This design was run with modified .lib files in place of the original ASAP7 PDK's. Gate delays, capacitances and power were changed (see the excerpt below), so these are not the results of the original ASAP7. The PDK's .lef, .gds and wire RC files are unchanged.

<file path="src/rtl/alu_pkg.sv">
// Shared definitions for the sequenced ALU: opcode values, load-FSM encoding,
// and bit positions inside the flag and button vectors.
package alu_pkg;

    localparam logic [5:0] OP_ADD = 6'b100000;
    localparam logic [5:0] OP_SUB = 6'b100010;
    localparam logic [5:0] OP_AND = 6'b100100;
    localparam logic [5:0] OP_OR  = 6'b100101;
    localparam logic [5:0] OP_XOR = 6'b100110;
    localparam logic [5:0] OP_NOR = 6'b100111;
    localparam logic [5:0] OP_SRA = 6'b000011;
    localparam logic [5:0] OP_SRL = 6'b000010;

    typedef enum logic [1:0] {
        ST_IDLE  = 2'd0,
        ST_GOT_A = 2'd1,
        ST_GOT_B = 2'd2,
        ST_DONE  = 2'd3
    } state_e;

    // o_flags = {N, Z, C, V}
    localparam int FLAG_N = 3;
    localparam int FLAG_Z = 2;
    localparam int FLAG_C = 1;
    localparam int FLAG_V = 0;

    localparam int BTN_A  = 2;
    localparam int BTN_B  = 1;
    localparam int BTN_OP = 0;

endpackage

</file>
<file path="src/rtl/alu_core.sv">
// Purely combinational ALU: (A, B, OP) -> result, carry/borrow, signed overflow
// and an illegal-opcode indication. Shifts act on A by B's low log2(NB_DATA) bits.
module alu_core #(
    parameter int NB_DATA = 6,
    parameter int NB_OP   = 6
) (
    input  logic [NB_DATA-1:0] a_i,
    input  logic [NB_DATA-1:0] b_i,
    input  logic [NB_OP-1:0]   op_i,
    output logic [NB_DATA-1:0] result_o,
    output logic               carry_o,
    output logic               overflow_o,
    output logic               illegal_o
);
    import alu_pkg::*;

    localparam int NB_SH = $clog2(NB_DATA);
    localparam int MSB   = NB_DATA - 1;

    logic [NB_SH-1:0] shamt;
    logic [NB_DATA:0] sum_ext;
    logic [NB_DATA:0] diff_ext;

    assign shamt    = b_i[NB_SH-1:0];
    assign sum_ext  = {1'b0, a_i} + {1'b0, b_i};
    // The extra MSB of the difference is the borrow out of an unsigned subtract.
    assign diff_ext = {1'b0, a_i} - {1'b0, b_i};

    // NOTE: every output gets a default first so no path through the case infers a latch.
    always_comb begin
        result_o   = '0;
        carry_o    = 1'b0;
        overflow_o = 1'b0;
        illegal_o  = 1'b0;
        case (op_i)
            NB_OP'(OP_ADD): begin
                result_o   = sum_ext[NB_DATA-1:0];
                carry_o    = sum_ext[NB_DATA];
                overflow_o = (a_i[MSB] == b_i[MSB]) && (sum_ext[MSB] != a_i[MSB]);
            end
            NB_OP'(OP_SUB): begin
                result_o   = diff_ext[NB_DATA-1:0];
                carry_o    = diff_ext[NB_DATA];
                overflow_o = (a_i[MSB] != b_i[MSB]) && (diff_ext[MSB] != a_i[MSB]);
            end
            NB_OP'(OP_AND): result_o = a_i & b_i;
            NB_OP'(OP_OR):  result_o = a_i | b_i;
            NB_OP'(OP_XOR): result_o = a_i ^ b_i;
            NB_OP'(OP_NOR): result_o = ~(a_i | b_i);
            NB_OP'(OP_SRA): result_o = $signed(a_i) >>> shamt;
            NB_OP'(OP_SRL): result_o = a_i >> shamt;
            default:        illegal_o = 1'b1;
        endcase
    end

endmodule

</file>
<file path="src/rtl/alu_seq_top.sv">
// Board-facing ALU sequencer: synchronizes and debounces three load buttons,
// loads A/B/OP from shared switches under an order-checking FSM, registers the result.
module alu_seq_top
    import alu_pkg::*;
#(
    parameter int NB_DATA         = 6,
    parameter int NB_OP           = 6,
    parameter int DEBOUNCE_CYCLES = 4,
    parameter int STRICT_ORDER    = 1
) (
    input  logic               clock,
    input  logic               reset,
    input  logic [NB_DATA-1:0] i_sw,
    input  logic [2:0]         i_buttons,
    output logic [NB_DATA-1:0] o_led,
    output logic [3:0]         o_flags,
    output logic               o_valid,
    output logic               o_err,
    output logic [1:0]         o_state
);

    localparam int CNT_W  = (DEBOUNCE_CYCLES > 1) ? $clog2(DEBOUNCE_CYCLES) : 1;
    localparam bit STRICT = (STRICT_ORDER != 0);

    // Two-flop synchronizer: the buttons are asynchronous to clock.
    logic [2:0] sync1_q, sync2_q;

    always_ff @(posedge clock) begin
        if (reset) begin
            sync1_q <= '0;
            sync2_q <= '0;
        end else begin
            // NOTE: non-blocking so sync2_q takes the previous sync1_q, forming a real two-stage chain.
            sync1_q <= i_buttons;
            sync2_q <= sync1_q;
        end
    end

    logic [2:0] pulse;

    for (genvar g = 0; g < 3; g++) begin : g_btn
        logic             lvl_q, lvl_d, prev_q;
        logic [CNT_W-1:0] cnt_q, cnt_d;

        always_comb begin
            lvl_d = lvl_q;
            cnt_d = '0;
            if (DEBOUNCE_CYCLES == 0) begin
                lvl_d = sync2_q[g];
            end else if (sync2_q[g] != lvl_q) begin
                if (cnt_q == CNT_W'(DEBOUNCE_CYCLES - 1)) lvl_d = sync2_q[g];
                else                                      cnt_d = cnt_q + 1'b1;
            end
        end

        always_ff @(posedge clock) begin
            if (reset) begin
                lvl_q  <= 1'b0;
                prev_q <= 1'b0;
                cnt_q  <= '0;
            end else begin
                lvl_q  <= lvl_d;
                prev_q <= lvl_q;
                cnt_q  <= cnt_d;
            end
        end

        assign pulse[g] = lvl_q & ~prev_q;
    end

    state_e             state_q, state_d;
    logic [NB_DATA-1:0] a_q, a_d, b_q, b_d;
    logic [NB_OP-1:0]   op_q, op_d;
    logic               exec_q, exec_d;
    logic [NB_DATA-1:0] led_q, led_d;
    logic [3:0]         flags_q, flags_d;
    logic               valid_q, valid_d;
    logic               err_q, err_d;

    logic [NB_DATA-1:0] alu_result;
    logic               alu_carry, alu_ovf, alu_illegal;
    logic               multi_press;

    alu_core #(
        .NB_DATA (NB_DATA),
        .NB_OP   (NB_OP)
    ) u_alu_core (
        .a_i        (a_q),
        .b_i        (b_q),
        .op_i       (op_q),
        .result_o   (alu_result),
        .carry_o    (alu_carry),
        .overflow_o (alu_ovf),
        .illegal_o  (alu_illegal)
    );

    assign multi_press = (pulse[0] & pulse[1]) | (pulse[0] & pulse[2]) | (pulse[1] & pulse[2]);

    always_comb begin
        state_d = state_q;
        a_d     = a_q;
        b_d     = b_q;
        op_d    = op_q;
        exec_d  = 1'b0;
        led_d   = led_q;
        flags_d = flags_q;
        valid_d = valid_q;
        err_d   = err_q;

        // Result update happens the edge after OP is loaded; a coincident A/B load below wins on o_valid.
        if (exec_q) begin
            valid_d = 1'b1;
            flags_d = '0;
            if (alu_illegal) begin
                led_d           = '0;
                flags_d[FLAG_Z] = 1'b1;
                err_d           = 1'b1;
            end else begin
                led_d           = alu_result;
                flags_d[FLAG_N] = alu_result[NB_DATA-1];
                flags_d[FLAG_Z] = (alu_result == '0);
                flags_d[FLAG_C] = alu_carry;
                flags_d[FLAG_V] = alu_ovf;
            end
        end

        if (multi_press) begin
            err_d = 1'b1;
        end else if (pulse[BTN_A]) begin
            a_d     = i_sw;
            state_d = ST_GOT_A;
            valid_d = 1'b0;
        end else if (pulse[BTN_B]) begin
            if (STRICT && (state_q == ST_IDLE || state_q == ST_DONE)) begin
                err_d = 1'b1;
            end else begin
                b_d     = i_sw;
                state_d = ST_GOT_B;
                valid_d = 1'b0;
            end
        end else if (pulse[BTN_OP]) begin
            if (STRICT && state_q != ST_GOT_B) begin
                err_d = 1'b1;
            end else begin
                op_d    = i_sw[NB_OP-1:0];
                state_d = ST_DONE;
                exec_d  = 1'b1;
            end
        end
    end

    always_ff @(posedge clock) begin
        if (reset) begin
            state_q <= ST_IDLE;
            a_q     <= '0;
            b_q     <= '0;
            op_q    <= '0;
            exec_q  <= 1'b0;
            led_q   <= '0;
            flags_q <= '0;
            valid_q <= 1'b0;
            err_q   <= 1'b0;
        end else begin
            state_q <= state_d;
            a_q     <= a_d;
            b_q     <= b_d;
            op_q    <= op_d;
            exec_q  <= exec_d;
            led_q   <= led_d;
            flags_q <= flags_d;
            valid_q <= valid_d;
            err_q   <= err_d;
        end
    end

    assign o_led   = led_q;
    assign o_flags = flags_q;
    assign o_valid = valid_q;
    assign o_err   = err_q;
    assign o_state = state_q;

endmodule
</file>
<file path="config.mk">
export PLATFORM = asap7
export DESIGN_NAME = alu_seq_top
export DESIGN_NICKNAME = d
export VERILOG_FILES = /design/src/rtl/alu_pkg.sv /design/src/rtl/alu_core.sv /design/src/rtl/alu_seq_top.sv
export SDC_FILE = /design/constraint.sdc
export NUM_CORES = 1
export LEC_CHECK = 0
export ABC_AREA = 0
export BC_NLDM_LIB_FILES = /design/modified/asap7sc7p5t_AO_RVT_FF_nldm_211120.lib /design/modified/asap7sc7p5t_INVBUF_RVT_FF_nldm_220122.lib /design/modified/asap7sc7p5t_OA_RVT_FF_nldm_211120.lib /design/modified/asap7sc7p5t_SIMPLE_RVT_FF_nldm_211120.lib /design/modified/asap7sc7p5t_SEQ_RVT_FF_nldm_220123.lib
export BUFFER_PORTS_ARGS = -buffer_cell BUFx2_ASAP7_75t_R
export CAP_MARGIN = 40
export CORE_ASPECT_RATIO = 0.7
export CORE_UTILIZATION = 55
export CORNER = BC
export DETAILED_ROUTE_END_ITERATION = 8
export PLACE_DENSITY_LB_ADDON = 0.3
export SLEW_MARGIN = 20
export SYNTH_ARGS = -nofsm -noshare
export SYNTH_HDL_FRONTEND = slang
export SYNTH_SLANG_ARGS = --single-unit
</file>
<file path="constraint.sdc">
# times in ps, capacitances in fF
create_clock -name clock -period 430 [get_ports clock]
set_input_delay 129 -clock clock [delete_from_list [all_inputs] [get_ports clock]]
set_output_delay 129 -clock clock [all_outputs]
set_load 1 [all_outputs]
</file>
<file path="asap7_excerpts/config.mk">
# From asap7/config.mk (excerpt)
# The design's config.mk overrides what is set with ?=.
export DONT_USE_CELLS          = *x1p*_ASAP7* *xp*_ASAP7*
export DONT_USE_CELLS          += SDF* ICG*
export IO_PLACER_H             ?= M4
export IO_PLACER_V             ?= M5
export MIN_ROUTING_LAYER       ?= M2
export MIN_CLK_ROUTING_LAYER   ?= M4
export MAX_ROUTING_LAYER       ?= M7
</file>
<file path="asap7_excerpts/tech.lef">
# From asap7/lef/asap7_tech_1x_201209.lef (excerpt)
LAYER M1
  TYPE ROUTING ;
  DIRECTION VERTICAL ;
  PITCH 0.036 ;
  WIDTH 0.018 ;
END M1
LAYER M2
  TYPE ROUTING ;
  DIRECTION HORIZONTAL ;
  WIDTH 0.018 ;
  PITCH 0.045 0.036 ;
END M2
LAYER M3
  TYPE ROUTING ;
  DIRECTION VERTICAL ;
  PITCH 0.036 ;
  WIDTH 0.018 ;
END M3
LAYER M4
  TYPE ROUTING ;
  DIRECTION HORIZONTAL ;
  PITCH 0.048 ;
  WIDTH 0.024 ;
END M4
LAYER M5
  TYPE ROUTING ;
  DIRECTION VERTICAL ;
  PITCH 0.048 ;
  WIDTH 0.024 ;
END M5
LAYER M6
  TYPE ROUTING ;
  DIRECTION HORIZONTAL ;
  PITCH 0.064 ;
  WIDTH 0.032 ;
END M6
LAYER M7
  TYPE ROUTING ;
  DIRECTION VERTICAL ;
  PITCH 0.064 ;
  WIDTH 0.032 ;
  TYPE ROUTING ;
  DIRECTION VERTICAL ;
END M7
# From asap7/lef/asap7sc7p5t_28_R_1x_220121a.lef (excerpt)
SITE asap7sc7p5t
  CLASS CORE ;
  SIZE 0.054 BY 0.270 ;
END asap7sc7p5t
</file>
<file path="asap7_excerpts/setRC.tcl">
# From asap7/setRC.tcl (excerpt)
# kohm/um and fF/um, for estimates until the routed wires are extracted.
set_layer_rc -layer M2 -resistance 4.62311E-02 -capacitance 1.84542E-01
set_layer_rc -layer M3 -resistance 3.63251E-02 -capacitance 1.53955E-01
set_layer_rc -layer M4 -resistance 2.03083E-02 -capacitance 1.89434E-01
set_layer_rc -layer M5 -resistance 1.93005E-02 -capacitance 1.71593E-01
set_layer_rc -layer M6 -resistance 1.18619E-02 -capacitance 1.76146E-01
set_layer_rc -layer M7 -resistance 1.25311E-02 -capacitance 1.47030E-01
set_wire_rc -signal -resistance 3.23151E-02 -capacitance 1.73323E-01
set_wire_rc -clock -resistance 5.13971E-02 -capacitance 1.44549E-01
</file>
<file path="asap7_excerpts/modified/cells.lib">
/* modified .lib (not the original values) */
/* An excerpt, not the whole library; the values are the modified ones that the flow read. Cells:
   for some kinds of gate, the type with the most total area after synthesis (run 1). Some cells of
   the worst setup path after layout (run 1) are included. Delay tables are given for some arcs of
   that path, cut to the rows and columns near its slews and loads. Of an arc's conditions, only
   those that set its delay on the path are kept. The other tables are samples, cut to their first
   index points. All files have the units and conditions of the first. Other cells, attributes and
   tables are omitted. */
/* /design/modified/asap7sc7p5t_AO_RVT_FF_nldm_211120.lib (modified) */
library (asap7sc7p5t_AO_RVT_FF_nldm_211120) {
  delay_model : table_lookup;
  capacitive_load_unit (1,ff);
  leakage_power_unit : "1pW";
  time_unit : "1ps";
  voltage_unit : "1V";
  nom_voltage : 0.77;
  lu_table_template (delay_template_7x7_x1) {
    variable_1 : input_net_transition;
    variable_2 : total_output_net_capacitance;
  }
  cell (AO21x1_ASAP7_75t_R) {
    area : 0.08748;
    leakage_power () {
      value : 105.799;
    }
    pin (Y) {
      direction : output;
      function : "(A1 * A2) + (B)";
      timing () {
        related_pin : "B";
        timing_sense : positive_unate;
        timing_type : combinational;
        when : "(!A1 * A2)";
        cell_rise (delay_template_7x7_x1) {
          index_1 ("20, 40");
          index_2 ("0.72, 1.44, 2.88");
          values ( \
            "13.9533, 16.1035, 20.0729", \
            "16.7949, 18.9545, 22.9151" \
          );
        }
      }
    }
    pin (A1) {
      direction : input;
      capacitance : 0.874211;
    }
    pin (A2) {
      direction : input;
      capacitance : 0.894184;
    }
    pin (B) {
      direction : input;
      capacitance : 0.894593;
    }
  }
}
/* /design/modified/asap7sc7p5t_INVBUF_RVT_FF_nldm_220122.lib (modified) */
library (asap7sc7p5t_INVBUF_RVT_FF_nldm_211120) {
  lu_table_template (delay_template_7x7_x1) {
    variable_1 : input_net_transition;
    variable_2 : total_output_net_capacitance;
  }
  cell (BUFx2_ASAP7_75t_R) {
    area : 0.0729;
    leakage_power () {
      value : 206.139;
    }
    pin (Y) {
      direction : output;
      function : "A";
      timing () {
        related_pin : "A";
        timing_sense : positive_unate;
        timing_type : combinational;
        cell_rise (delay_template_7x7_x1) {
          index_1 ("5, 10");
          index_2 ("1.44, 2.88");
          values ( \
            "14.7579, 17.4177", \
            "16.5312, 19.1842" \
          );
        }
      }
    }
    pin (A) {
      direction : input;
      capacitance : 0.594353;
    }
  }
  cell (INVx1_ASAP7_75t_R) {
    area : 0.04374;
    leakage_power () {
      value : 43.0534;
    }
    pin (Y) {
      direction : output;
      function : "!A";
      timing () {
        related_pin : "A";
        timing_sense : negative_unate;
        timing_type : combinational;
        cell_fall (delay_template_7x7_x1) {
          index_1 ("40, 80, 160");
          index_2 ("0.72, 1.44, 2.88");
          values ( \
            "9.44453, 13.1469, 18.8812", \
            "11.7222, 16.6902, 24.2612", \
            "14.1842, 20.8109, 30.9695" \
          );
        }
      }
    }
    pin (A) {
      direction : input;
      capacitance : 0.943528;
    }
  }
}
/* /design/modified/asap7sc7p5t_OA_RVT_FF_nldm_211120.lib (modified) */
library (asap7sc7p5t_OA_RVT_FF_nldm_211120) {
  lu_table_template (delay_template_7x7_x1) {
    variable_1 : input_net_transition;
    variable_2 : total_output_net_capacitance;
  }
  power_lut_template (power_template_7x7_x1) {
    variable_1 : input_transition_time;
    variable_2 : total_output_net_capacitance;
  }
  cell (OA211x2_ASAP7_75t_R) {
    area : 0.11664;
    leakage_power () {
      value : 248.306;
    }
    pin (Y) {
      direction : output;
      function : "(A1 * B * C) + (A2 * B * C)";
      timing () {
        related_pin : "B";
        timing_sense : positive_unate;
        timing_type : combinational;
        when : "(A1 * A2 * C)";
        cell_fall (delay_template_7x7_x1) {
          index_1 ("10, 20, 40");
          index_2 ("1.44, 2.88");
          values ( \
            "48.6066, 53.7539", \
            "54.2051, 59.3598", \
            "66.6637, 71.7606" \
          );
        }
      }
      internal_power () {
        related_pin : "C";
        when : "(!A1 * A2 * B)";
        rise_power (power_template_7x7_x1) {
          index_1 ("5, 10, 20");
          index_2 ("1.44, 2.88");
          values ( \
            "0.377319, 0.387183", \
            "0.37382, 0.38335", \
            "0.369477, 0.377528" \
          );
        }
      }
    }
    pin (A1) {
      direction : input;
      capacitance : 0.584459;
    }
    pin (A2) {
      direction : input;
      capacitance : 0.616053;
    }
    pin (B) {
      direction : input;
      capacitance : 0.471978;
    }
    pin (C) {
      direction : input;
      capacitance : 0.483042;
    }
  }
}
/* /design/modified/asap7sc7p5t_SIMPLE_RVT_FF_nldm_211120.lib (modified) */
library (asap7sc7p5t_SIMPLE_RVT_FF_nldm_250407) {
  lu_table_template (delay_template_7x7) {
    variable_1 : input_net_transition;
    variable_2 : total_output_net_capacitance;
  }
  power_lut_template (power_template_7x7) {
    variable_1 : input_transition_time;
    variable_2 : total_output_net_capacitance;
  }
  cell (AND2x4_ASAP7_75t_R) {
    area : 0.1458;
    pin (Y) {
      direction : output;
      function : "(A * B)";
      timing () {
        related_pin : "A";
        timing_sense : positive_unate;
        timing_type : combinational;
        cell_rise (delay_template_7x7) {
          index_1 ("10, 20");
          index_2 ("2.88, 5.76");
          values ( \
            "25.2734, 29.4468", \
            "28.1151, 32.313" \
          );
        }
      }
    }
    pin (A) {
      direction : input;
      capacitance : 1.28625;
    }
    pin (B) {
      direction : input;
      capacitance : 1.23952;
    }
  }
  cell (AND3x1_ASAP7_75t_R) {
    area : 0.08748;
    cell_leakage_power : 146.375;
    leakage_power () {
      value : 146.375;
    }
    pin (Y) {
      direction : output;
      function : "(A * B * C)";
    }
    pin (A) {
      direction : input;
      capacitance : 0.744787;
    }
    pin (B) {
      direction : input;
      capacitance : 0.69819;
    }
    pin (C) {
      direction : input;
      capacitance : 0.735775;
    }
  }
  cell (FAx1_ASAP7_75t_R) {
    area : 0.20412;
    pin (CON) {
      direction : output;
      function : "(!A * !B) + (!A * !CI) + (!B * !CI)";
      timing () {
        related_pin : "A";
        timing_sense : negative_unate;
        timing_type : combinational;
        when : "(B * !CI)";
        cell_rise (delay_template_7x7) {
          index_1 ("10, 20");
          index_2 ("1.44, 2.88, 5.76");
          values ( \
            "23.9913, 33.3649, 51.9749", \
            "27.0877, 36.485, 55.1403" \
          );
        }
      }
    }
    pin (SN) {
      direction : output;
      function : "(A * B * !CI) + (A * !B * CI) + (!A * B * CI) + (!A * !B * !CI)";
    }
    pin (A) {
      direction : input;
      capacitance : 2.59497;
    }
    pin (B) {
      direction : input;
      capacitance : 2.84731;
    }
    pin (CI) {
      direction : input;
      capacitance : 2.09714;
    }
  }
  cell (MAJx2_ASAP7_75t_R) {
    area : 0.13122;
    cell_leakage_power : 278.004;
    leakage_power () {
      value : 278.004;
    }
    pin (Y) {
      direction : output;
      function : "(A * B) + (A * C) + (B * C)";
    }
    pin (A) {
      direction : input;
      capacitance : 0.838313;
    }
    pin (B) {
      direction : input;
      capacitance : 1.58839;
    }
    pin (C) {
      direction : input;
      capacitance : 1.36787;
    }
  }
  cell (NAND2x1_ASAP7_75t_R) {
    area : 0.08748;
    cell_leakage_power : 185.478;
    leakage_power () {
      value : 185.478;
    }
    pin (Y) {
      direction : output;
      function : "(!A) + (!B)";
      timing () {
        related_pin : "A";
        timing_sense : negative_unate;
        timing_type : combinational;
        cell_rise (delay_template_7x7) {
          index_1 ("5, 10");
          index_2 ("0.72, 1.44, 2.88");
          values ( \
            "8.29779, 10.4402, 14.6048", \
            "10.0516, 12.2068, 16.3997" \
          );
        }
      }
      internal_power () {
        related_pin : "B";
        rise_power (power_template_7x7) {
          index_1 ("5, 10");
          index_2 ("0.72, 1.44");
          values ( \
            "0.383308, 0.41908", \
            "0.3496, 0.380635" \
          );
        }
      }
    }
    pin (A) {
      direction : input;
      capacitance : 1.35951;
    }
    pin (B) {
      direction : input;
      capacitance : 1.36149;
    }
  }
  cell (NOR2x1_ASAP7_75t_R) {
    area : 0.08748;
    cell_leakage_power : 105.049;
    leakage_power () {
      value : 105.049;
    }
    pin (Y) {
      direction : output;
      function : "(!A * !B)";
      timing () {
        related_pin : "A";
        timing_sense : negative_unate;
        timing_type : combinational;
        cell_rise (delay_template_7x7) {
          index_1 ("5, 10, 20");
          index_2 ("0.72, 1.44");
          values ( \
            "8.30596, 10.6185", \
            "9.79789, 12.1842", \
            "11.72, 14.5651" \
          );
        }
      }
    }
    pin (A) {
      direction : input;
      capacitance : 1.30733;
    }
    pin (B) {
      direction : input;
      capacitance : 1.32503;
    }
  }
  cell (OR3x1_ASAP7_75t_R) {
    area : 0.08748;
    cell_leakage_power : 198.762;
    leakage_power () {
      value : 198.762;
    }
    pin (Y) {
      direction : output;
      function : "(A) + (B) + (C)";
      timing () {
        related_pin : "A";
        timing_sense : positive_unate;
        timing_type : combinational;
        cell_fall (delay_template_7x7) {
          index_1 ("10, 20, 40");
          index_2 ("0.72, 1.44, 2.88");
          values ( \
            "34.4228, 38.9959, 46.6206", \
            "39.5214, 44.0907, 51.7158", \
            "47.4944, 52.2188, 60.0402" \
          );
        }
      }
    }
    pin (A) {
      direction : input;
      capacitance : 0.960932;
    }
    pin (B) {
      direction : input;
      capacitance : 0.901385;
    }
    pin (C) {
      direction : input;
      capacitance : 0.950014;
    }
  }
  cell (XOR2x2_ASAP7_75t_R) {
    area : 0.16038;
    cell_leakage_power : 201.882;
    leakage_power () {
      value : 201.882;
    }
    pin (Y) {
      direction : output;
      function : "(A * !B) + (!A * B)";
      timing () {
        related_pin : "A";
        timing_sense : non_unate;
        timing_type : combinational;
        cell_rise (delay_template_7x7) {
          index_1 ("5, 10");
          index_2 ("1.44, 2.88");
          values ( \
            "24.175, 26.8806", \
            "25.7107, 28.4206" \
          );
        }
      }
    }
    pin (A) {
      direction : input;
      capacitance : 1.03566;
    }
    pin (B) {
      direction : input;
      capacitance : 1.12501;
    }
  }
}
/* /design/modified/asap7sc7p5t_SEQ_RVT_FF_nldm_220123.lib (modified) */
library (asap7sc7p5t_SEQ_RVT_FF_nldm_220123) {
  lu_table_template (delay_template_7x7) {
    variable_1 : input_net_transition;
    variable_2 : total_output_net_capacitance;
  }
  power_lut_template (passive_power_template_7x1) {
    variable_1 : input_transition_time;
  }
  cell (DFFHQNx1_ASAP7_75t_R) {
    area : 0.2916;
    leakage_power () {
      value : 212.484;
    }
    pin (QN) {
      direction : output;
      function : "IQN";
    }
    pin (CLK) {
      direction : input;
      capacitance : 0.751694;
      internal_power () {
        when : "(!D * !QN)";
        fall_power (passive_power_template_7x1) {
          index_1 ("5, 10");
          values ( \
            "0.970818, 0.962981" \
          );
        }
      }
    }
    pin (D) {
      direction : input;
      capacitance : 0.894744;
    }
    ff (IQN,IQNN) {
      clocked_on : "CLK";
      next_state : "!D";
    }
  }
  cell (DFFHQNx2_ASAP7_75t_R) {
    area : 0.30618;
    pin (QN) {
      direction : output;
      function : "IQN";
      timing () {
        related_pin : "CLK";
        timing_sense : non_unate;
        timing_type : rising_edge;
        cell_fall (delay_template_7x7) {
          index_1 ("10, 20, 40");
          index_2 ("1.44, 2.88, 5.76");
          values ( \
            "51.8173, 56.9216, 65.0765", \
            "55.235, 60.3385, 68.4925", \
            "60.179, 65.2784, 73.4274" \
          );
        }
      }
    }
    pin (CLK) {
      direction : input;
      capacitance : 0.751621;
    }
    pin (D) {
      direction : input;
      capacitance : 0.895036;
    }
    ff (IQN,IQNN) {
      clocked_on : "CLK";
      next_state : "!D";
    }
  }
}
</file>
The following results are with the modified .lib, not the original.
======== The excerpt's cells in the synthesized netlist (run 1) ========
instances and area
  cell type         count  total area (um^2)
  DFFHQNx1          50     14.580
  OA211x2           35     4.082
  NAND2x1           38     3.324
  NOR2x1            24     2.100
  INVx1             39     1.706
  AO21x1            19     1.662
  XOR2x2            10     1.604
  AND3x1            18     1.575
  BUFx2             19     1.385
  MAJx2             9      1.181
  FAx1              5      1.021
  OR3x1             7      0.612
  AND2x4            1      0.146
  other types (25)  93     10.906
  total             367    45.883

======== Slew, load and delay along the final worst setup path (run 1) ========
Extracted parasitics: loads include the wires, and delays are computed at the effective capacitance, not at the whole load.
start of the path
  kind .................................... register to register
  clock arrival at the launching flip-flop .. 53.6 ps
arcs
  cell type  pins       edges         wire delay to the input (ps)  input slew (ps)  output load (fF)  cell delay (ps)  output arrival (ps)
  DFFHQNx2   CLK to QN  rise to fall  0.0                           29.9             4.56              67.3             120.9
  INVx4      A to Y     fall to rise  0.4                           33.4             3.10              10.5             131.8
  AND2x4     A to Y     rise to rise  0.3                           12.7             2.64              25.6             157.7
  FAx1       A to CON   rise to fall  0.1                           13.9             3.82              32.3             190.2
  MAJx2      B to Y     fall to fall  0.2                           59.1             1.44              42.2             232.6
  MAJx2      C to Y     fall to fall  0.1                           12.1             2.80              29.6             262.3
  FAx1       A to CON   fall to rise  0.3                           17.3             2.13              30.7             293.3
  INVx1      A to Y     rise to fall  0.0                           66.9             1.16              13.7             307.0
  OR3x1      A to Y     fall to fall  0.1                           18.4             0.66              38.3             345.4
  OA211x2    B to Y     fall to fall  0.1                           15.3             0.98              49.9             395.3
  INVx1      A to Y     fall to rise  0.1                           20.4             0.78              9.1              404.5
  AND4x1     B to Y     rise to rise  0.1                           10.5             0.99              37.4             442.0
  AO21x1     B to Y     rise to rise  0.1                           20.8             0.69              14.0             456.0
  AND2x2     B to Y     rise to rise  0.0                           8.2              0.93              24.4             480.4
end of the path
  data arrival time ....................... 480.5 ps
  required time ........................... 471.5 ps
  setup slack ............................. -9.0 ps

The following results are with the modified .lib, not the original.
==> results of run 1 <==
per-layer routing:
layer	wire [µm]	share of wire, %	vias to the layer above
M1	-	-	1305
M2	369	43	1824
M3	357	42	268
M4	118	14	17
M5	13	1.5	0
M6	0	0	0
M7	0	0	-
cells in the final DEF, fill, tap and decap left out, types with 6 or more instances in the layout:
cell / n
DFFHQNx1: 49
INVx1: 38
NAND2x1: 38
OA211x2: 35
NOR2x1: 24
BUFx2: 24
BUFx3: 24
AO21x1: 19
AND3x1: 18
AND2x2: 15
XOR2x2: 10
MAJx2: 9
OA21x2: 8
OR3x1: 7
AO221x1: 6
path summary, 6_finish.rpt:
path              slack [ps]  startpoint         end  depth (start not counted)
setup / recovery          -9      b_q[0]  o_flags[0]                         13
hold / removal            46  sync1_q[2]  sync2_q[2]                          1
setup reg to reg          -9      b_q[0]  o_flags[0]                         13
hold reg to reg           46  sync1_q[2]  sync2_q[2]                          1
repair_timing:
item / CTS / global route
gates cloned: 0 / 0
setup endpoints to repair: 2 / 2
pin swaps: 0 / 4
gates resized for setup: 0 / 1
setup buffers: 0 / 2
cell families (layout without fill, tap and decap cells):
group | after synthesis | in the layout | share of synthesized area (%)
compound gates | 84 | 84 | 20.7
xor+xnor | 15 | 15 | 5.24
fa+ha+maj | 14 | 14 | 4.80
buf+inv | 72 | 97 | 10.8
flops | 50 | 50 | 31.8
simple gates | 132 | 132 | 26.7
critical path, cell delays in order (launching register included):
cell and delay (ps):
DFFHQNx2 67, INVx4 10, AND2x4 26, FAx1 32, MAJx2 42, MAJx2 30, FAx1 31, INVx1 14
OR3x1 38, OA211x2 50, INVx1 9, AND4x1 37, AO21x1 14, AND2x2 24
through the flow:
stage	cells	util (%)	area, µm²	setup slack (ps)
finish	448	60.3	49.4	-8.96
global route	448	60.3	49.4	-18.9
floorplan	367	-	46.0	-29.2
CTS	446	60.0	49.3	-6.30
detailed placement	438	58.7	48.2	0.118
global placement	438	58.7	48.2	6.67
state kept, by name, summed over array words and instances, names as in the netlist:
register      cells
g_btn.lvl_q       3
g_btn.prev_q      3
o_flags           3
b_q               6
o_led             6
o_valid           1
a_q               6
o_err             1
sync2_q           3
exec_q            1
g_btn.cnt_q       6
op_q              6
sync1_q           3
o_state           2
layout make-up:
| type | count | area share (%) |
|---|---|---|
| clock buffers | 7 | 1.98 |
| repair buffers | 48 | 7.79 |
| well taps | 56 | 3.30 |
| multi-input cells | 245 | 53.4 |
| flip-flops and latches | 50 | 29.5 |
| inverters | 41 | 3.77 |
| clock inverters | 1 | 0.206 |
power by group:
group	switching (mW)	total (mW)	internal, mW
registers	0.00110	0.234	0.233
logic	0.00527	0.00958	0.00425
clock network	0.0783	0.143	0.0645
total	0.0847	0.387	0.302
==> reports/summary.txt, run 1 <==
clock-pin slew on the worst setup and hold paths - 30 ps
sequential fraction of the synthesis area - 31.8%
yosys warns - 1
vias in the first global route - 2916
min-delay worst type - register to register
Chip Height - 9.64 µm
row count - 28
Iteration-0 DRC Markers - 59
WS Path Type - register to register
final worst setup slack - -8.96 ps
status - complete, but fails checks
drt via density - 7.62
area of the multi-input gates - 26.4 µm²
dpl hpwl - 643 µm
CTS tree - built
IO buf count - 24
maximum VDD drop - 0.00324 V
ys flop type - DFFHQNx1
max_slew headroom - 47.5%
Tmin final - 439 ps
Worst-Margin Slew - 168 ps
crit start category - register
Gate Count Post-Synth - 367
DRC viols - 0
FMAX - 2.28 GHz
top-count cell post-synth - DFFHQNx1
GR Util M2 - 23.8%
worst endpoint data arrival time - 481 ps
fin crit share - 102%
P_leak - 70.4 nW
required time of the worst setup path - 472 ps
Top Usage Layer GRT - M2
clk sinks - 50
via count - 3414
Post-DRT Antenna Nets - 0
M3 Use GR - 14.5%
M4 usage - 2.90%
Max Cap Violations - 0
P&R area growth vs syn - 7.75%
htree depth - 2
Final setup viols - 2
CTS max path bufs - 2
Die ar. - 125 µm²
count of different cell masters after synthesis - 38
Ports - 25
Root Buffer - BUFx4
Critical Path Fanout Max - 3
global placement routability congestion - 0.616
Detailed Routing Iterations Pass 1 - 3
async set or reset register ratio after synthesis - 0%
core area - 82.1 µm²
failing checks - setup timing
Setup crit end kind - register
clock latency on the worst-skew pair - 54 ps
endpoints failing hold - 0
Seq cells post-synth - 50
hold bufs inserted after CTS - 0
final setup TNS - -16.6 ps
cell area after synthesis - 45.9 µm²
CTS buffer count - 5
filler instances - 411
fin nets - 407
Synth Net Count - 383
Remaining Overflow, GRT - 0
RSZ-0062 raised after global routing - yes
most area-hungry cell type in the Yosys netlist - DFFHQNx1
Cell Pwr Density - 7820 nW/µm²
GR Util All Layers - 8.76%
first-pass GRT wire length - 1380 µm
WL/cell - 1.92 µm
share of cells above drive strength 1 - 41.1%
Die Width - 12.9 µm
Hold Slack - 46.1 ps
Slew Viols, Final - 0
syn_area_per_cell - 0.125 µm²
largest net degree at the start of global routing - 37
top-area cell type share of the netlist area - 31.8%
ant diodes - 0
Reg area - 14.6 µm²
Worst Skew - 4.06 ps
Post-synth top cells - DFFHQNx1, INVx1, NAND2x1
largest cells by area after synthesis - DFFHQNx1, OA211x2, NAND2x1, NOR2x1, INVx1
Initial Util - 55.9%
final wirelength - 858 µm
Final Power - 0.387 mW
Note: power is estimated with default switching activity, not from simulation.
==> inputs of run 2 (changes only) <==
--- a/config.mk
+++ b/config.mk
@@ -10,7 +10,7 @@
 export BUFFER_PORTS_ARGS = -buffer_cell BUFx2_ASAP7_75t_R
 export CAP_MARGIN = 40
 export CORE_ASPECT_RATIO = 0.7
-export CORE_UTILIZATION = 55
+export CORE_UTILIZATION = 60
 export CORNER = BC
 export DETAILED_ROUTE_END_ITERATION = 8
 export PLACE_DENSITY_LB_ADDON = 0.3
==> constraint.sdc (replaced) <==
# times in ps, capacitances in fF
create_clock -name clock -period 410 [get_ports clock]
set_input_delay 123 -clock clock [delete_from_list [all_inputs] [get_ports clock]]
set_output_delay 123 -clock clock [all_outputs]
set_load 1 [all_outputs]
The following results are with the modified .lib, not the original.
==> run 2 against run 1 <==
Against the previous run:
- the run still ends with setup timing unresolved
- maximum frequency increased by 2.4%
- die area decreased by 6.8%
- worst hold slack got worse by 0.29 ps
- sequential power increased by 7%
- non-clock buffer count increased by 8
- utilization increased by 7.9 points
- clock skew increased by 4.9 ps
- register-to-register slack got worse by 9.6 ps
- cell area increased by 0.86%
- largest cell class unchanged
- largest power group unchanged
==> reports/summary.txt, run 2 (synthesis gave the netlist of run 1 again) <==
worst hold path cell count - 1 (unchanged)
internal power - 0.287 mW (-4.8%)
clock latency on the worst-skew pair - 60 ps (+6 ps)
global placement routability congestion - 0.642 (+4.3%)
Root Buffer - BUFx2
Die Width - 12.5 µm (-3.6%)
Iteration-0 DRC Markers - 128 (+120%)
sequential share of power - 64.2% (+3.6 points)
Remaining Overflow, GRT - 0 (unchanged)
R2R cell count - 13 (unchanged)
Hold EP - sync2_q[2]
GR Util All Layers - 9.45% (+0.69 points)
Reg area - 14.6 µm² (unchanged)
share of cells above drive strength 1 - 42.3% (+1.2 points)
fin nets - 415 (+2.0%)
Final setup viols - 2 (unchanged)
final wirelength - 886 µm (+3.3%)
fin crit share - 105% (+2.4 points)
Final Power - 0.389 mW (+0.59%)
vias in the first global route - 2993 (+2.6%)
dpl ws - -9.57 ps (-9.68 ps)
Gate power share - 2.6% (about the same)
max_slew headroom - 55.3% (+7.7 points)
P_leak - 71.9 nW (+2.2%)
crit start category - register
Worst Skew - 8.95 ps (+4.90 ps)
ant diodes - 0 (unchanged)
Cell Pwr Density - 7800 nW/µm² (-0.26%)
CTS max path bufs - 2 (unchanged)
clock-pin slew on the worst setup and hold paths - 62 ps (+32 ps)
via count - 3497 (+2.4%)
R2R setup slack - -19 ps (-10 ps)
Setup crit end kind - register
status - complete, but fails checks
RSZ-0062 raised after global routing - yes
final worst setup slack - -18.5 ps (-9.56 ps)
placed cell areas - 48.8 µm² (+1.2%)
area of the multi-input gates - 26.4 µm² (unchanged)
hold_sp - sync1_q[2]
min-delay worst type - register to register
final cell area excluding filler cells - 49.9 µm² (+0.86%)
maximum VDD drop - 0.00268 V (-17%)
htree depth - 2 (unchanged)
FMAX - 2.33 GHz (+2.4%)
dpl hpwl - 683 µm (+6.2%)
P&R area growth vs syn - 8.68%
core area - 73.2 µm² (-11%)
final setup TNS - -36.8 ps (-20.2 ps)
most common cell after layout, fill and taps aside - DFFHQNx1
Critical Path Fanout Max - 2 (-1)
worst endpoint data arrival time - 474 ps (-7 ps)
NetSw - 0.102 mW (+20%)
drt via density - 7.74 (+1.5%)
largest net degree at the start of global routing - 35 (-5.4%)
Chip Height - 9.32 µm (-3.4%)
Tmin final - 429 ps (-10.4 ps)
IO buf count - 24 (unchanged)
Ports - 25 (unchanged)
Slew Viols, Final - 0 (unchanged)
Post-DRT Antenna Nets - 0 (unchanged)
first-pass GRT wire length - 1420 µm (+2.8%)
R2R Path End - o_flags[0]
filler instances - 369 (-10%)
sw frac - 26.1% (+4.2 points)
Worst-Margin Slew - 143 ps (-24.8 ps)
clk sinks - 50 (unchanged)
endpoints failing hold - 0 (unchanged)
Initial Util - 62.7% (+6.8 points)
Worst R2R Start - b_q[0]
row count - 26 (-7.1%)
CTS tree - built
commonest cells after routing, fill and taps aside - DFFHQNx1, INVx1, NAND2x1
required time of the worst setup path - 455 ps (-16 ps)
Detailed Routing Iterations Pass 1 - 4 (+1)
Die ar. - 116 µm² (-6.8%)
WS Path Type - register to register
Max Cap Violations - 0 (unchanged)
Clock Power Share - 33.2% (-3.7 points)
WL/cell - 1.96 µm (+2.3%)
CTS buffer count - 5 (unchanged)
failing checks - setup timing
DRC viols - 0 (unchanged)
-- run 2: what timing repair did --
| item | in CTS | in global routing |
|---|---|---|
| setup endpoints to repair | 2 | 3 |
| gates resized for setup | 2 | 0 |
| endpoints found under the hold margin | 0 | 0 |
| hold buffers | 0 | 0 |
| setup buffers | 1 | 1 |
| pin swaps | 4 | 5 |
-- run 2: worst max-delay path by stage --
stage                      start          to  cells past startpoint
after floorplan           b_q[0]  o_flags[0]                     15
after global placement    b_q[0]  o_flags[0]                     12
after detailed placement  b_q[0]  o_flags[0]                     12
after CTS                 b_q[0]  o_flags[2]                     11
after global routing      b_q[0]  o_flags[2]                     11
final                     b_q[0]  o_flags[0]                     13
-- run 2: through the flow --
step           utilization (%)  std cells  hold slack, ps
2_1_floorplan                -        367            44.2
3_3_place_gp              66.6        442            44.5
3_5_place_dp              66.6        442            44.6
4_1_cts                   68.0        451            46.1
5_1_grt                   68.2        452            47.4
6_report                  68.2        452            45.8
-- run 2: worst max-delay path, cell delays in order (launching register included) --
cell and delay [ps]:
DFFHQNx2 74, INVx4 10, AND2x4 25, FAx1 23
MAJx2 35, MAJx2 30, FAx1 29, INVx1 12
OR3x1 38, OA211x2 52, INVx1 9, AND4x1 38
AO21x1 14, AND2x2 25
-- run 2: power groups by stage --
stage / combinational [mW] / clock (mW) / sequential (mW)
floorplan: 0.00684 / 0 / 0.255
global placement: 0.00987 / 0 / 0.255
detailed placement: 0.00999 / 0 / 0.255
CTS: 0.00993 / 0.129 / 0.249
global route: 0.0104 / 0.134 / 0.250
finish: 0.00997 / 0.129 / 0.250
-- run 2: area by class of cell --
cell class | instances | area share, %
Clock inverter | 3 | 1.05
Tap cell | 52 | 3.04
Inverter | 41 | 3.74
Multi-Input combinational cell | 245 | 53.0
Sequential cell | 50 | 29.3
Clock buffer | 5 | 0.731
Timing Repair Buffer | 56 | 9.18
-- run 2: metal layers --
| metal | wire, µm | GRT usage [%] | share of wire, % | vias to the layer above |
|---|---|---|---|---|
| M2 | 349 | 25.2 | 39 | 1867 |
| M6 | 0 | 0 | 0 | 0 |
| M3 | 384 | 16.2 | 43 | 289 |
| M1 | - | - | - | 1321 |
| M7 | 0 | 0 | 0 | - |
| M4 | 137 | 3.43 | 15 | 20 |
| M5 | 15 | 1.59 | 1.7 | 0 |
==> inputs of run 3 (changes only) <==
--- a/config.mk
+++ b/config.mk
@@ -6,6 +6,7 @@
 export NUM_CORES = 1
 export LEC_CHECK = 0
 export ABC_AREA = 0
+export ABC_CLOCK_PERIOD_IN_PS = 410
 export BC_NLDM_LIB_FILES = /design/modified/asap7sc7p5t_AO_RVT_FF_nldm_211120.lib /design/modified/asap7sc7p5t_INVBUF_RVT_FF_nldm_220122.lib /design/modified/asap7sc7p5t_OA_RVT_FF_nldm_211120.lib /design/modified/asap7sc7p5t_SIMPLE_RVT_FF_nldm_211120.lib /design/modified/asap7sc7p5t_SEQ_RVT_FF_nldm_220123.lib
 export BUFFER_PORTS_ARGS = -buffer_cell BUFx2_ASAP7_75t_R
 export CAP_MARGIN = 40
@@ -17,4 +18,6 @@
 export SLEW_MARGIN = 20
 export SYNTH_ARGS = -nofsm -noshare
 export SYNTH_HDL_FRONTEND = slang
+export SYNTH_HIERARCHICAL = 1
+export SYNTH_MINIMUM_KEEP_SIZE = 0
 export SYNTH_SLANG_ARGS = --single-unit
The following results are with the modified .lib, not the original.
==> run 3 against run 2 <==
Against the previous run:
- non-clock buffer count shrank 2
- the flow still finishes with violations (setup timing)
- critical path depth grew 1
- total power grew 1.3%
- clock skew shrank 0.42 ps
- sequential power is essentially flat
==> reports/summary.txt, run 3 <==
RSZ-0062 raised after global routing - yes
dpl hpwl - 743 µm (+8.9%)
fin crit share - 105% (+0.54 points)
final worst setup slack - -20.8 ps (-2.23 ps)
Die ar. - 119 µm² (+2.2%)
final wirelength - 944 µm (+6.5%)
final std cells w/o fill - 474 (+4.9%)
syn_area_per_cell - 0.122 µm² (-2.5%)
count of different cell masters after synthesis - 37 (-2.6%)
ant diodes - 0 (unchanged)
Synth Net Count - 401 (+4.7%)
CTS tree - built
vias in the first global route - 3239 (+8.2%)
Die Width - 12.6 µm (+1.1%)
clock latency on the worst-skew pair - 57 ps (-3 ps)
final cell area excluding filler cells - 51.6 µm² (+3.4%)
ys flop type - DFFHQNx1
Chip Height - 9.42 µm (+1.1%)
Setup crit end kind - register
largest cells by area after synthesis - DFFHQNx1, OA211x2, INVx1, AO21x1, AND2x2
max_slew headroom - 70.9% (+16 points)
GR Util All Layers - 9.81% (+0.35 points)
P&R area growth vs syn - 9.34%
drt via density - 7.72 (-0.25%)
CTS buffer count - 5 (unchanged)
row count - 27 (+3.8%)
clock-pin slew on the worst setup and hold paths - 57 ps (-5 ps)
sequential fraction of the synthesis area - 30.9% (-0.85 points)
min-delay worst type - register to register
global placement routability congestion - 0.593 (-7.8%)
largest net degree at the start of global routing - 29 (-17%)
Tmin final - 431 ps (+2.23 ps)
Final setup viols - 2 (unchanged)
dpl ws - -13.3 ps (-3.74 ps)
Cell Pwr Density - 7650 nW/µm² (-2.0%)
Worst-Margin Slew - 93.0 ps (-50.1 ps)
failing checks - setup timing
htree depth - 2 (unchanged)
crit start category - register
Worst Skew - 8.53 ps (-0.419 ps)
WL/cell - 1.99 µm (+1.6%)
DRC viols - 0 (unchanged)
Slew Viols, Final - 0 (unchanged)
Ports - 25 (unchanged)
core area - 76.8 µm² (+4.9%)
final setup TNS - -21.1 ps (+15.7 ps)
WS Path Type - register to register
IO buf count - 24 (unchanged)
Iteration-0 DRC Markers - 124 (-3.1%)
Root Buffer - BUFx2
most common cell after layout, fill and taps aside - INVx1
required time of the worst setup path - 453 ps (-2 ps)
share of cells above drive strength 1 - 41.7% (-0.58 points)
Critical Path Fanout Max - 2 (unchanged)
CTS max path bufs - 2 (unchanged)
Remaining Overflow, GRT - 0 (unchanged)
Max Cap Violations - 0 (unchanged)
async set or reset register ratio after synthesis - 0% (unchanged)
first-pass GRT wire length - 1520 µm (+7.0%)
status - complete, but fails checks
clk sinks - 50 (unchanged)
cell area after synthesis - 47.2 µm² (+2.8%)
top-area cell type share of the netlist area - 30.9% (-0.85 points)
top-count cell post-synth - INVx1
Gate Count Post-Synth - 387 (+5.4%)
endpoints failing hold - 0 (unchanged)
FMAX - 2.32 GHz (-0.52%)
fin nets - 433 (+4.3%)
dpl cells - 463 (+4.8%)
hold bufs inserted after CTS - 0 (unchanged)
yosys warns - 33 (+32)
Post-synth top cells - INVx1, DFFHQNx1, OA211x2
Seq cells post-synth - 50 (unchanged)
filler instances - 407 (+10%)
Initial Util - 61.4% (-1.3 points)
P_leak - 72.7 nW (+1.1%)
Post-DRT Antenna Nets - 0 (unchanged)
most area-hungry cell type in the Yosys netlist - DFFHQNx1
Final Power - 0.394 mW (+1.3%)
Detailed Routing Iterations Pass 1 - 4 (unchanged)
via count - 3658 (+4.6%)
placed cell areas - 50.3 µm² (+3.3%)
worst endpoint data arrival time - 474 ps (about the same)
commonest cells after routing, fill and taps aside - INVx1, DFFHQNx1, OA211x2, BUFx2, BUFx3
maximum VDD drop - 0.00369 V (+38%)
## run 3: cells by family (layout without fill, tap and decap cells)
| kind of cell | Yosys count | count (layout) | synth area share (%) |
|---|---|---|---|
| AO/OA/AOI/OAI | 108 | 108 | 26.7 |
| buffers and inverters | 94 | 127 | 11.9 |
| adder cells (fa/ha/maj) | 16 | 16 | 4.92 |
| flip-flops | 50 | 50 | 30.9 |
| XOR/XNOR | 18 | 18 | 6.12 |
| AND/OR/NAND/NOR | 101 | 101 | 19.4 |
## run 3: worst max-delay path, stage by stage (launching register included)
cell      delay (ps)
DFFHQNx1          60
INVx2              9
AND2x4            27
FAx1              29
INVx1             19
FAx1              30
INVx1             15
MAJx2             30
MAJx2             30
XNOR2x2           21
AO221x1           26
OR4x1             46
OR3x1             41
AO221x1           24
INVx1              8
## run 3: final timing paths
check | start | end | slack (ps) | depth (start not counted)
max | b_q[0] | o_flags[2] | -21 | 14
max reg2reg | b_q[0] | o_flags[2] | -21 | 14
min reg2reg | sync1_q[2] | sync2_q[2] | 46 | 1
min | sync1_q[2] | sync2_q[2] | 46 | 1
## run 3: timing repair
action / in CTS / in global routing
setup endpoints to repair: 1 / 2
resized for setup: 0 / 2
setup buffers: 1 / 2
pin swaps: 0 / 1
## run 3: metal layers
layer | vias to the layer above | track usage [%] | wire, µm
M7 | - | 0 | 0
M6 | 0 | 0 | 0
M5 | 0 | 1.21 | 7
M4 | 17 | 2.78 | 110
M3 | 244 | 18.8 | 442
M2 | 2005 | 24.6 | 383
M1 | 1392 | - | -
## run 3: power breakdown
| group | internal (mW) | total, mW | switching [mW] |
|---|---|---|---|
| registers | 0.247 | 0.249 | 0.00124 |
| clock network | 0.0480 | 0.135 | 0.0869 |
| logic | 0.00467 | 0.0105 | 0.00579 |
## run 3: through the flow
| step | hold WS (ps) | util [%] |
|---|---|---|
| global route | 48.2 | 67.2 |
| detailed placement | 44.8 | 65.6 |
| CTS | 47.1 | 66.8 |
| global placement | 44.5 | 65.6 |
| finish | 46.0 | 67.2 |
| floorplan | 44.2 | - |
## run 3: cell type report
class                   count  area (µm²)  area share [%]
multi-input cells         243        27.0            52.4
flip-flops and latches     50        14.6            28.3
repair buffers             54        4.49            8.71
inverters                  65        3.02            5.85
well taps                  54        1.57            3.05
clock buffers               6       0.685            1.33
clock inverters             2       0.190           0.368
